<file path="src/rtl/parity_checker_rx.sv">
// Bit-serial even-parity frame receiver: n data bits (MSB first) + parity bit, checked word on valid/ready.
// Optional parity-error counter is built when PARITY_CHECKER_RX_ERR_COUNT_EN is defined.
module parity_checker_rx #(
  parameter int n = 8
) (
  input  logic         clk,
  input  logic         rst,
  input  logic         bit_in,
  input  logic         bit_valid,
  input  logic         sof,
  output logic [n-1:0] data_out,
  output logic         parity_err,
  output logic         out_valid,
  input  logic         out_ready,
  output logic         overrun,
  output logic         frame_abort,
  output logic [15:0]  err_count
);

  // state | meaning
  // IDLE  | no frame in progress
  // SHIFT | frame in progress, cnt_q counts bits received (1..n)
  typedef enum logic {IDLE, SHIFT} state_t;

  localparam int CW = $clog2(n + 1);
  localparam logic [CW-1:0] CNT_LAST = CW'(n);

  state_t          state_q, state_d;
  logic [CW-1:0]   cnt_q, cnt_d;
  logic [n-1:0]    shift_q, shift_d;
  logic            par_q, par_d;
  logic [n-1:0]    data_q, data_d;
  logic            perr_q, perr_d;
  logic            valid_q, valid_d;
  logic            ovr_q, ovr_d;
  logic            abort_q, abort_d;
  logic            complete;
  logic            err;

  always_ff @(posedge clk) begin
    if (rst) begin
      state_q <= IDLE;
      cnt_q   <= '0;
      shift_q <= '0;
      par_q   <= 1'b0;
      data_q  <= '0;
      perr_q  <= 1'b0;
      valid_q <= 1'b0;
      ovr_q   <= 1'b0;
      abort_q <= 1'b0;
    end else begin
      state_q <= state_d;
      cnt_q   <= cnt_d;
      shift_q <= shift_d;
      par_q   <= par_d;
      data_q  <= data_d;
      perr_q  <= perr_d;
      valid_q <= valid_d;
      ovr_q   <= ovr_d;
      abort_q <= abort_d;
    end
  end

  always_comb begin
    state_d  = state_q;
    cnt_d    = cnt_q;
    shift_d  = shift_q;
    par_d    = par_q;
    data_d   = data_q;
    perr_d   = perr_q;
    valid_d  = valid_q;
    ovr_d    = 1'b0;
    abort_d  = 1'b0;
    complete = 1'b0;
    err      = 1'b0;

    case (state_q)
      IDLE: begin
        if (bit_valid && sof) begin
          shift_d = {{(n-1){1'b0}}, bit_in};
          par_d   = bit_in;
          cnt_d   = CW'(1);
          state_d = SHIFT;
        end
      end
      SHIFT: begin
        if (bit_valid) begin
          if (sof) begin
            // a new start always wins, even over the expected parity bit
            abort_d = 1'b1;
            shift_d = {{(n-1){1'b0}}, bit_in};
            par_d   = bit_in;
            cnt_d   = CW'(1);
          end else if (cnt_q == CNT_LAST) begin
            complete = 1'b1;
            err      = par_q ^ bit_in;
            cnt_d    = '0;
            state_d  = IDLE;
          end else begin
            shift_d = {shift_q[n-2:0], bit_in};
            par_d   = par_q ^ bit_in;
            cnt_d   = cnt_q + CW'(1);
          end
        end
      end
      default: state_d = IDLE;
    endcase

    // a word being drained this cycle frees the slot for a completing frame
    if (complete) begin
      if (!valid_q || out_ready) begin
        data_d  = shift_q;
        perr_d  = err;
        valid_d = 1'b1;
      end else begin
        ovr_d = 1'b1;
      end
    end else if (valid_q && out_ready) begin
      valid_d = 1'b0;
    end
  end

  assign data_out    = data_q;
  assign parity_err  = perr_q;
  assign out_valid   = valid_q;
  assign overrun     = ovr_q;
  assign frame_abort = abort_q;

`ifdef PARITY_CHECKER_RX_ERR_COUNT_EN
  logic [15:0] ecnt_q;

  // dropped frames still count; saturates rather than wrapping
  always_ff @(posedge clk) begin
    if (rst) begin
      ecnt_q <= '0;
    end else if (complete && err && (ecnt_q != 16'hFFFF)) begin
      ecnt_q <= ecnt_q + 16'd1;
    end
  end

  assign err_count = ecnt_q;
`else
  assign err_count = '0;
`endif

endmodule

</file>
<file path="config.mk">
export PLATFORM = asap7
export DESIGN_NAME = parity_checker_rx
export DESIGN_NICKNAME = d
export VERILOG_FILES = /design/src/rtl/parity_checker_rx.sv
export SDC_FILE = /design/constraint.sdc
export NUM_CORES = 1
export LEC_CHECK = 0
export ABC_AREA = 1
export BUFFER_PORTS_ARGS = -buffer_cell BUFx2_ASAP7_75t_R
export CAP_MARGIN = 20
export CORE_AREA = 1 1 7.1 10.3
export CORNER = WC
export DETAILED_ROUTE_END_ITERATION = 16
export DIE_AREA = 0 0 8.1 11.3
export SLEW_MARGIN = 15
export SYNTH_ARGS = -nofsm -noshare
export SYNTH_HDL_FRONTEND = slang
export SYNTH_SLANG_ARGS = --single-unit
</file>
<file path="constraint.sdc">
# times in ps, capacitances in fF
create_clock -name clk -period 480 [get_ports clk]
set_clock_uncertainty 15 [all_clocks]
set_input_delay 96 -clock clk [delete_from_list [all_inputs] [get_ports clk]]
set_output_delay 96 -clock clk [all_outputs]
set_load 5 [all_outputs]
</file>
==> results of run 1 <==
## power by group
part,internal (mW),leakage (nW),switching [mW],total (mW)
combinational,0.00421,174,0.0112,0.0156
sequential,0.0523,67.9,0.00105,0.0534
clock,0.00509,2.83,0.0144,0.0195
## synthesized netlist by cell type, drive strengths merged
master | number | share of area, %
INV | 33 | 7.1
DFFHQN | 26 | 36
BUF | 22 | 8.1
AOI21 | 18 | 9.9
OAI21 | 14 | 7.7
NAND2 | 12 | 5.0
NOR2 | 12 | 5.2
NAND3 | 11 | 8.3
AO21 | 6 | 2.5
AOI211 | 5 | 4.1
OA21 | 4 | 1.9
AND3 | 3 | 1.2
AND2 | 2 | 0.83
OR3 | 2 | 0.83
OR2 | 1 | 0.41
TIELO | 1 | 0.21
XOR2 | 1 | 0.76
## registers in the layout, indices dropped and copies added (netlist names)
register,count
data_out,8
overrun,1
par_q,1
parity_err,1
shift_q,8
frame_abort,1
out_valid,1
state_q,1
cnt_q,4
## worst max path at each step
stage	slack, ps	to	start	cells past startpoint
6_report	102	data_out[1]$_SDFFE_PP0P_	state_q$_SDFF_PP0_	6
3_5_place_dp	81	data_out[5]$_SDFFE_PP0P_	bit_valid	8
3_3_place_gp	81	data_out[5]$_SDFFE_PP0P_	bit_valid	8
4_1_cts	98	data_out[1]$_SDFFE_PP0P_	cnt_q[0]$_SDFFE_PP0P_	6
2_1_floorplan	120	shift_q[3]$_SDFFE_PP0P_	cnt_q[3]$_SDFFE_PP0P_	7
5_1_grt	80	data_out[3]$_SDFFE_PP0P_	cnt_q[3]$_SDFFE_PP0P_	6
## layer usage
layer | vias up | part of all wire, %
M7 | - | 0
M6 | 0 | 0
M5 | 0 | 4.0
M4 | 17 | 8.0
M3 | 47 | 50
M2 | 616 | 37
M1 | 551 | -
## final cells by class
| class | count | area, um^2 |
|---|---|---|
| Tie cell | 16 | 0.700 |
| Clock buffer | 3 | 0.219 |
| Multi-Input combinational cell | 91 | 10.3 |
| Fill cell | 299 | 31.6 |
| Timing Repair Buffer | 22 | 1.63 |
| Inverter | 33 | 1.50 |
| Tap cell | 68 | 1.98 |
| Sequential cell | 26 | 7.58 |
## layout by cell type, fill, tap and decap left out, types with 3 or more instances in the layout
cell type,synthesis,layout
AOI21x1,18,18
TIELOx1,1,16
AND3x1,3,3
NAND3x1,11,11
NAND2x1,12,12
OA21x2,4,4
OAI21x1,14,14
DFFHQNx1,26,26
BUFx2,18,23
INVx1,31,31
AOI211x1,5,5
AO21x1,5,5
NOR2x1,11,11
## logic make-up (layout without fill, tap and decap cells)
group                  count (synthesis)  in the layout
AO/OA/AOI/OAI                         47             47
XOR/XNOR                               1              1
AND/OR/NAND/NOR                       43             43
buffers and inverters                 55             58
other                                  1             16
flip-flops                            26             26
==> run metrics, run 1 <==
routing usage on M4 1.76%; crit end category register; Post-DP Area 23.7 um^2; f_max 2650 MHz; simple-gate portion of the synthesized area 21.8%; routed wl M4 26 um; Final min period 378 ps; die height 11.3 um; initial drt markers 4; Inst Count DP 256; Max IR drop VDD 0.857 mV; # port buffers 17; CP bufs+invs 2; Vias 1231; CP startpoint kind register; die area 91.5 um^2; Area Growth Syn to Fin 13.1%; Register-to-Register Path Depth 6; gr ovfl total 0; crit path DAT 416 ps; post-route cell area 24.0 um^2; hold path depth 2; required time of the critical path 518 ps; number of global-route vias before repair 1265; CTS Buf Count 3; total inserted antenna cells 0; Reg-to-Reg End data_out[1]$_SDFFE_PP0P_; Detailed Place HPWL 255 um; first-pass GRT wire length 566 um; CTS Hold Bufs 0; Worst-path clk slew 64 ps; routing usage on M2 9.77%; # clock sinks 26; DRT Wirelength 323 um; adder-cell share of the synthesized area 0%; WL M2 120 um; kind of critical path reg -> reg; CORE AREA 55.5 um^2; M3 wire len 162 um; Slowest cell on crit path DFFHQNx1; Yosys reg bits 26; drt drc 0; cells after synthesis 173; postcts setup bufs 0; syn_area_per_cell 0.122 um^2; min-delay src rst; Ys Warns 1; Reg-to-Reg Start state_q$_SDFF_PP0_; endpoints failing setup 0; Slew Limit Headroom 46.0%; die width 8.10 um; Antenna Violating Nets Remaining 0; wire per inst 1.25 um; M3 layer usage reported by global route 10.4%; Ports 34; 1st-pass router iterations 2; Hold EP cnt_q[0]$_SDFFE_PP0P_; final period utilization 78.7%; Max stage delay on crit path 114 ps; register area share after synthesis 35.8%; Worst R2R Setup Slack 102 ps; Slew Viols, Final 0; CTS resizes 0; total global-route track usage 4.87%; setup ws final 102 ps; status complete, no violations; PD cells 3690 nW/um^2; Top Usage Layer GRT M3; num rows 34; share of cells above drive strength 1 19.4%; mapped cell area 21.2 um^2; clock root buffer master BUFx2; max capacitance violation total 0; Pleak 244 nW; number of library cell types mapped by synthesis 23; Fin Setup TNS 0 ps; largest net degree at the start of global routing 17; Clk Latency, worst-skew pair 74 ps; Final Hold Fails 0; starting density of the core 38.2%; post-synthesis xor/xnor area fraction 0.757%; CTS Buffer Depth 2; CP top delay family flip-flops; H-tree depth 1; post-synthesis compound-gate area fraction 26.2%; Pwr Total 88.5 uW; Final Util 43.1%; non-filler instance count after layout 259; CP Max Fanout 8; CTS tree built; worst hold slack 27.6 ps; worst-margin pin slew 173 ps; Place WS 80.7 ps; Final Wtd Congestion 0.512; Final #Nets 199; most frequent CP cell NOR2x1; vias per cell 4.75; CP cell instances NOR2x1 > INVx1 > NOR2x1 > BUFx3 > NAND3x1 > AOI21x1; largest family of logic cells by synthesized area compound AO/OA/AOI/OAI gates; HP Class in -> reg; unrepaired setup endpoints after global routing false
Power figures use the tool's default switching activity.
==> run 2, diff against run 1 <==
==> constraint.sdc (replaced) <==
# times in ps, capacitances in fF
create_clock -name clk -period 310 [get_ports clk]
set_clock_uncertainty 15 [all_clocks]
set_input_delay 62 -clock clk [delete_from_list [all_inputs] [get_ports clk]]
set_output_delay 62 -clock clk [all_outputs]
set_load 5 [all_outputs]
==> run 2 against run 1 <==
Effect of this change: the run now ends with negative setup slack unresolved; routed wire length up 7.7%; sequential cell count unchanged; final area up 19%; sequential power up 54%; die area unchanged; global-route usage up 0.22 points; final cell count up 17%; largest power group unchanged.
==> run metrics, run 2 (same netlist as run 1, synthesis figures left out) <==
status finished, violations left (was complete, no violations); failing checks negative setup slack; die height 11.3 um (unchanged); Max IR drop VDD 1.53 mV (was 0.857 mV); # clock sinks 26 (unchanged); Final Wtd Congestion 0.501 (was 0.512); final period utilization 106% (was 78.7%); Final min period 329 ps (was 378 ps); largest net degree at the start of global routing 16 (was 17); Final #Nets 241 (was 199); routing usage on M4 1.53% (was 1.76%); CP startpoint kind register (unchanged); non-filler instance count after layout 302 (was 259); H-tree depth 1 (unchanged); starting density of the core 38.2% (unchanged); wire per inst 1.15 um (was 1.25 um); share of cells above drive strength 1 40.6% (was 19.4%); Slew Viols, Final 0 (unchanged); Ports 34 (unchanged); PD cells 5160 nW/um^2 (was 3690 nW/um^2); endpoints failing setup 17 (was 0); Detailed Place HPWL 264 um (was 255 um); number of global-route vias before repair 1475 (was 1265); Final Util 51.5% (was 43.1%); CORE AREA 55.5 um^2 (unchanged); Reg-to-Reg End shift_q[4]$_SDFFE_PP0P_ (was data_out[1]$_SDFFE_PP0P_); CP cell instances NAND2x1 > NOR2x2 > AOI21x1 > BUFx6f > OAI21x1 > AOI21x1 (was NOR2x1 > INVx1 > NOR2x1 > BUFx3 > NAND3x1 > AOI21x1); worst hold slack 13.2 ps (was 27.6 ps); max capacitance violation total 0 (unchanged); kind of critical path reg -> reg (unchanged); commonest non-fill, non-tap cell in the layout BUFx2 (was INVx1); most frequent cells in the layout BUFx2 (41), DFFHQNx1 (26), INVx1 (23) (was INVx1 (31), DFFHQNx1 (26), BUFx2 (23)); Pleak 372 nW (was 244 nW); CTS Buffer Depth 2 (unchanged); min-delay src rst (unchanged); setup ws final -18.9 ps (was 102 ps); drt drc 0 (unchanged); die area 91.5 um^2 (unchanged); 1st-pass router iterations 2 (unchanged); CP bufs+invs 1 (was 2); Vias 1470 (was 1231); # port buffers 17 (unchanged); Clk Latency, worst-skew pair 78 ps (was 74 ps); Inst Count DP 274 (was 256); crit end category register (unchanged); Top Usage Layer GRT M3 (unchanged); Slowest cell on crit path DFFHQNx1 (unchanged); CTS tree built (unchanged); M3 layer usage reported by global route 11.9% (was 10.4%); Register-to-Register Path Depth 6 (unchanged); total global-route track usage 5.09% (was 4.87%); most frequent CP cell AOI21x1 (was NOR2x1); num rows 34 (unchanged); clock root buffer master BUFx2 (unchanged); gr ovfl total 0 (unchanged); Reg-to-Reg Start cnt_q[0]$_SDFFE_PP0P_ (was state_q$_SDFF_PP0_); initial drt markers 29 (was 4); CP Max Fanout 9 (was 8); f_max 3040 MHz (was 2650 MHz); total inserted antenna cells 0 (unchanged); Hold EP cnt_q[0]$_SDFFE_PP0P_ (unchanged); CP top delay family flip-flops (unchanged); FILL cells 329 (was 299); first-pass GRT wire length 599 um (was 566 um); Max stage delay on crit path 106 ps (was 114 ps); vias per cell 4.87 (was 4.75); Worst-path clk slew 75 ps (was 64 ps); DRT Wirelength 348 um (was 323 um); HP Class in -> reg (unchanged); die width 8.10 um (unchanged); unrepaired setup endpoints after global routing true (was false); Area Growth Syn to Fin 35.0% (was 13.1%); Post-DP Area 25.4 um^2 (was 23.7 um^2); Slew Limit Headroom 70.5% (was 46.0%); worst-margin pin slew 94.4 ps (was 173 ps); Antenna Violating Nets Remaining 0 (unchanged); required time of the critical path 349 ps (was 518 ps); Worst R2R Setup Slack -19 ps (was 102 ps); crit path DAT 368 ps (was 416 ps); post-route cell area 28.6 um^2 (was 24.0 um^2); Final Hold Fails 0 (unchanged); CTS Buf Count 3 (unchanged); routing usage on M2 9.16% (was 9.77%); hold path depth 3 (was 2)
## run 2: worst reg2reg max path: cells and delay by family, from the launching register on
family	cells	stage delay, ps
AOI/OAI and AO/OA	3	74
buffers and inverters	1	40
DFF	1	106
and+or+nand+nor	2	70
## run 2: area by class of cell
type | instances | area (um^2) | share of cell area, %
sequential | 26 | 7.58 | 26.5
inverter | 33 | 1.65 | 5.76
timing repair buffer | 64 | 5.66 | 19.8
clock inverter | 1 | 0.0729 | 0.255
clock buffer | 3 | 0.219 | 0.765
tie | 16 | 0.700 | 2.45
multi-input combinational | 91 | 10.7 | 37.6
tap | 68 | 1.98 | 6.93
## run 2: power breakdown
group	internal [mW]	leakage, nW	switching (mW)
Sequential	0.0810	67.9	0.00134
Combinational	0.0114	300	0.0199
Clock	0.00907	3.89	0.0245
Total	0.102	372	0.0457
## run 2: timing repair
action	CTS	global route
endpoints found under the setup margin	33	35
hold buffers	1	0
setup buffers	13	9
cloned	1	0
endpoints found under the hold margin	4	0
resized for setup	22	17
pin swaps	7	5
## run 2: metrics by stage
stage / power [mW] / setup TNS [ps] / setup slack (ps)
after global routing: 0.152 / -489 / -30.0
after global placement: 0.113 / -99.3 / -8.15
after floorplan: 0.110 / -518 / -49.3
final: 0.148 / -196 / -18.9
after detailed placement: 0.113 / -114 / -11.8
after CTS: 0.148 / -283 / -17.3
## run 2: layer usage
layer | vias up | wire length (um)
M7 | - | 0
M6 | 0 | 0
M5 | 0 | 13
M4 | 16 | 22
M3 | 52 | 194
M2 | 766 | 117
M1 | 636 | -
## run 2: worst max path at each step
stage | endpoint | start | cells past startpoint | slack [ps]
final | shift_q[4]$_SDFFE_PP0P_ | cnt_q[0]$_SDFFE_PP0P_ | 6 | -19
after global routing | shift_q[4]$_SDFFE_PP0P_ | cnt_q[3]$_SDFFE_PP0P_ | 7 | -30
after CTS | data_out[4]$_SDFFE_PP0P_ | cnt_q[3]$_SDFFE_PP0P_ | 7 | -17
after detailed placement | shift_q[5]$_SDFFE_PP0P_ | cnt_q[0]$_SDFFE_PP0P_ | 6 | -12
after global placement | cnt_q[1]$_SDFFE_PP0P_ | state_q$_SDFF_PP0_ | 5 | -8
after floorplan | shift_q[3]$_SDFFE_PP0P_ | cnt_q[3]$_SDFFE_PP0P_ | 7 | -49
==> run 3, diff against run 2 <==
--- a/config.mk
+++ b/config.mk
@@ -8,10 +8,13 @@
 export ABC_AREA = 1
 export BUFFER_PORTS_ARGS = -buffer_cell BUFx2_ASAP7_75t_R
 export CAP_MARGIN = 20
-export CORE_AREA = 1 1 7.1 10.3
+export CELL_PAD_IN_SITES_DETAIL_PLACEMENT = 1
+export CELL_PAD_IN_SITES_GLOBAL_PLACEMENT = 1
+export CORE_AREA = 1 1 7.2 10.5
 export CORNER = WC
 export DETAILED_ROUTE_END_ITERATION = 16
-export DIE_AREA = 0 0 8.1 11.3
+export DIE_AREA = 0 0 8.2 11.5
+export PLACE_DENSITY_LB_ADDON = 0.15
 export SLEW_MARGIN = 15
 export SYNTH_ARGS = -nofsm -noshare
 export SYNTH_HDL_FRONTEND = slang
==> run 3 against run 2 <==
Effect of this change: maximum frequency grew 0.58%; the run still ends with negative setup slack unresolved; hold slack lost 5.8 ps; final area shrank 1.1%; count of clock-buffer cells in the layout is the same; sequential cell count is the same; utilization shrank 1.4 points; via count grew 1.4%; combinational power shrank 6.6%; largest cell class unchanged; sequential share of layout area grew 0.29 points; critical path depth grew 1.
==> run metrics, run 3 (same netlist as run 1, synthesis figures left out) <==
required time of the critical path 349 ps (about the same); Pleak 378 nW (was 372 nW); Ports 34 (unchanged); num rows 34 (unchanged); Vias 1490 (was 1470); FILL cells 427 (was 329); Detailed Place HPWL 340 um (was 264 um); Final Util 50.1% (was 51.5%); crit path DAT 366 ps (was 368 ps); f_max 3060 MHz (was 3040 MHz); clock root buffer master BUFx2 (unchanged); vias per cell 4.98 (was 4.87); CORE AREA 56.5 um^2 (was 55.5 um^2); share of cells above drive strength 1 38.5% (was 40.6%); HP Class in -> reg (unchanged); 1st-pass router iterations 2 (unchanged); CP Max Fanout 14 (was 9); die width 8.20 um (was 8.10 um); wire per inst 1.44 um (was 1.15 um); largest net degree at the start of global routing 16 (unchanged); status finished, violations left (unchanged); starting density of the core 37.5% (was 38.2%); gr ovfl total 0 (unchanged); Inst Count DP 276 (was 274); die height 11.5 um (was 11.3 um); Final Hold Fails 0 (unchanged); Area Growth Syn to Fin 33.6% (was 35.0%); die area 94.3 um^2 (was 91.5 um^2); Storage cell area 7.58 um^2 (unchanged); CTS Buf Count 3 (unchanged); initial drt markers 26 (was 29); kind of critical path reg -> reg (unchanged); H-tree depth 1 (unchanged); CP startpoint kind register (unchanged); CTS Buffer Depth 2 (unchanged); Clk Latency, worst-skew pair 77 ps (was 78 ps); DRT Wirelength 430 um (was 348 um); unrepaired setup endpoints after global routing true (unchanged); total inserted antenna cells 0 (unchanged); Final min period 327 ps (was 329 ps); Final #Nets 238 (was 241); endpoints failing setup 20 (was 17); # clock sinks 26 (unchanged); total global-route track usage 5.86% (was 5.09%); PD cells 5150 nW/um^2 (was 5160 nW/um^2); first-pass GRT wire length 707 um (was 599 um); Worst-path clk slew 75 ps (about the same); number of global-route vias before repair 1572 (was 1475); max capacitance violation total 0 (unchanged); most frequent cells in the layout BUFx2 (43), DFFHQNx1 (26), INVx1 (23) (was BUFx2 (41), DFFHQNx1 (26), INVx1 (23)); worst-margin pin slew 99.5 ps (was 94.4 ps); Slew Limit Headroom 68.9% (was 70.5%); crit end category register (unchanged); multi-input logic area 10.6 um^2 (was 10.7 um^2); non-filler instance count after layout 299 (was 302); drt drc 0 (unchanged); CTS tree built (unchanged); Max IR drop VDD 1.35 mV (was 1.53 mV); failing checks negative setup slack (unchanged); commonest non-fill, non-tap cell in the layout BUFx2 (unchanged); Antenna Violating Nets Remaining 0 (unchanged); # port buffers 17 (unchanged); final period utilization 105% (was 106%); setup ws final -17.0 ps (was -18.9 ps); Slew Viols, Final 0 (unchanged); Final Wtd Congestion 0.490 (was 0.501)
## run 3: what timing repair did
action | 4_1_cts | 5_1_grt
resized for setup | 29 | 14
cloned | 1 | 0
endpoints found under the hold margin | 4 | 0
endpoints found under the setup margin | 31 | 35
pin swaps | 3 | 2
hold buffers | 1 | 0
setup buffers | 9 | 8
## run 3: area by class of cell
class,instances,area share [%]
multi-input combinational,91,37.6
timing repair buffer,61,19.4
clock inverter,1,0.258
tie,16,2.47
inverter,33,5.72
sequential,26,26.8
clock buffer,3,0.773
tap,68,7.01
## run 3: path summary, 6_finish.rpt
check | endpoint | slack (ps) | from | cells after the start
max | shift_q[1]$_SDFFE_PP0P_ | -17 | cnt_q[3]$_SDFFE_PP0P_ | 7
min | cnt_q[1]$_SDFFE_PP0P_ | 7 | rst | 3
max reg2reg | shift_q[1]$_SDFFE_PP0P_ | -17 | cnt_q[3]$_SDFFE_PP0P_ | 7
min reg2reg | data_out[3]$_SDFFE_PP0P_ | 78 | data_out[3]$_SDFFE_PP0P_ | 3
## run 3: power by group
group          switching [mW]  internal [mW]
Clock                  0.0247        0.00909
Sequential            0.00134         0.0810
Combinational          0.0195        0.00969
## run 3: critical path, stage by stage, from the launching register on
cell and delay [ps]:
DFFHQNx1 97, INVx1 20, NAND2x1 28, NOR2x2 30
AOI21x1 24, BUFx6f 40, NOR2x1 24, AOI211x1 22
## run 3: stage by stage
step	cell area, um^2	power [mW]	hold WS (ps)	TNS (ps)	worst slack, ps
global route	28.3	0.150	5.44	-572	-36.8
floorplan	21.9	0.110	50.9	-518	-49.3
detailed placement	25.5	0.113	79.6	-276	-18.5
CTS	27.2	0.146	5.25	-361	-23.0
global placement	25.5	0.113	78.2	-141	-10.9
finish	28.3	0.146	7.44	-175	-17.0
## run 3: per-layer routing
metal  track usage [%]  vias to the layer above  wire length [um]
M2                10.1                      787               141
M6                   0                        0                 0
M1                   -                      629                 -
M4                1.19                       28                11
M3                14.1                       46               255
M7                   0                        -                 0
M5                2.69                        0                22
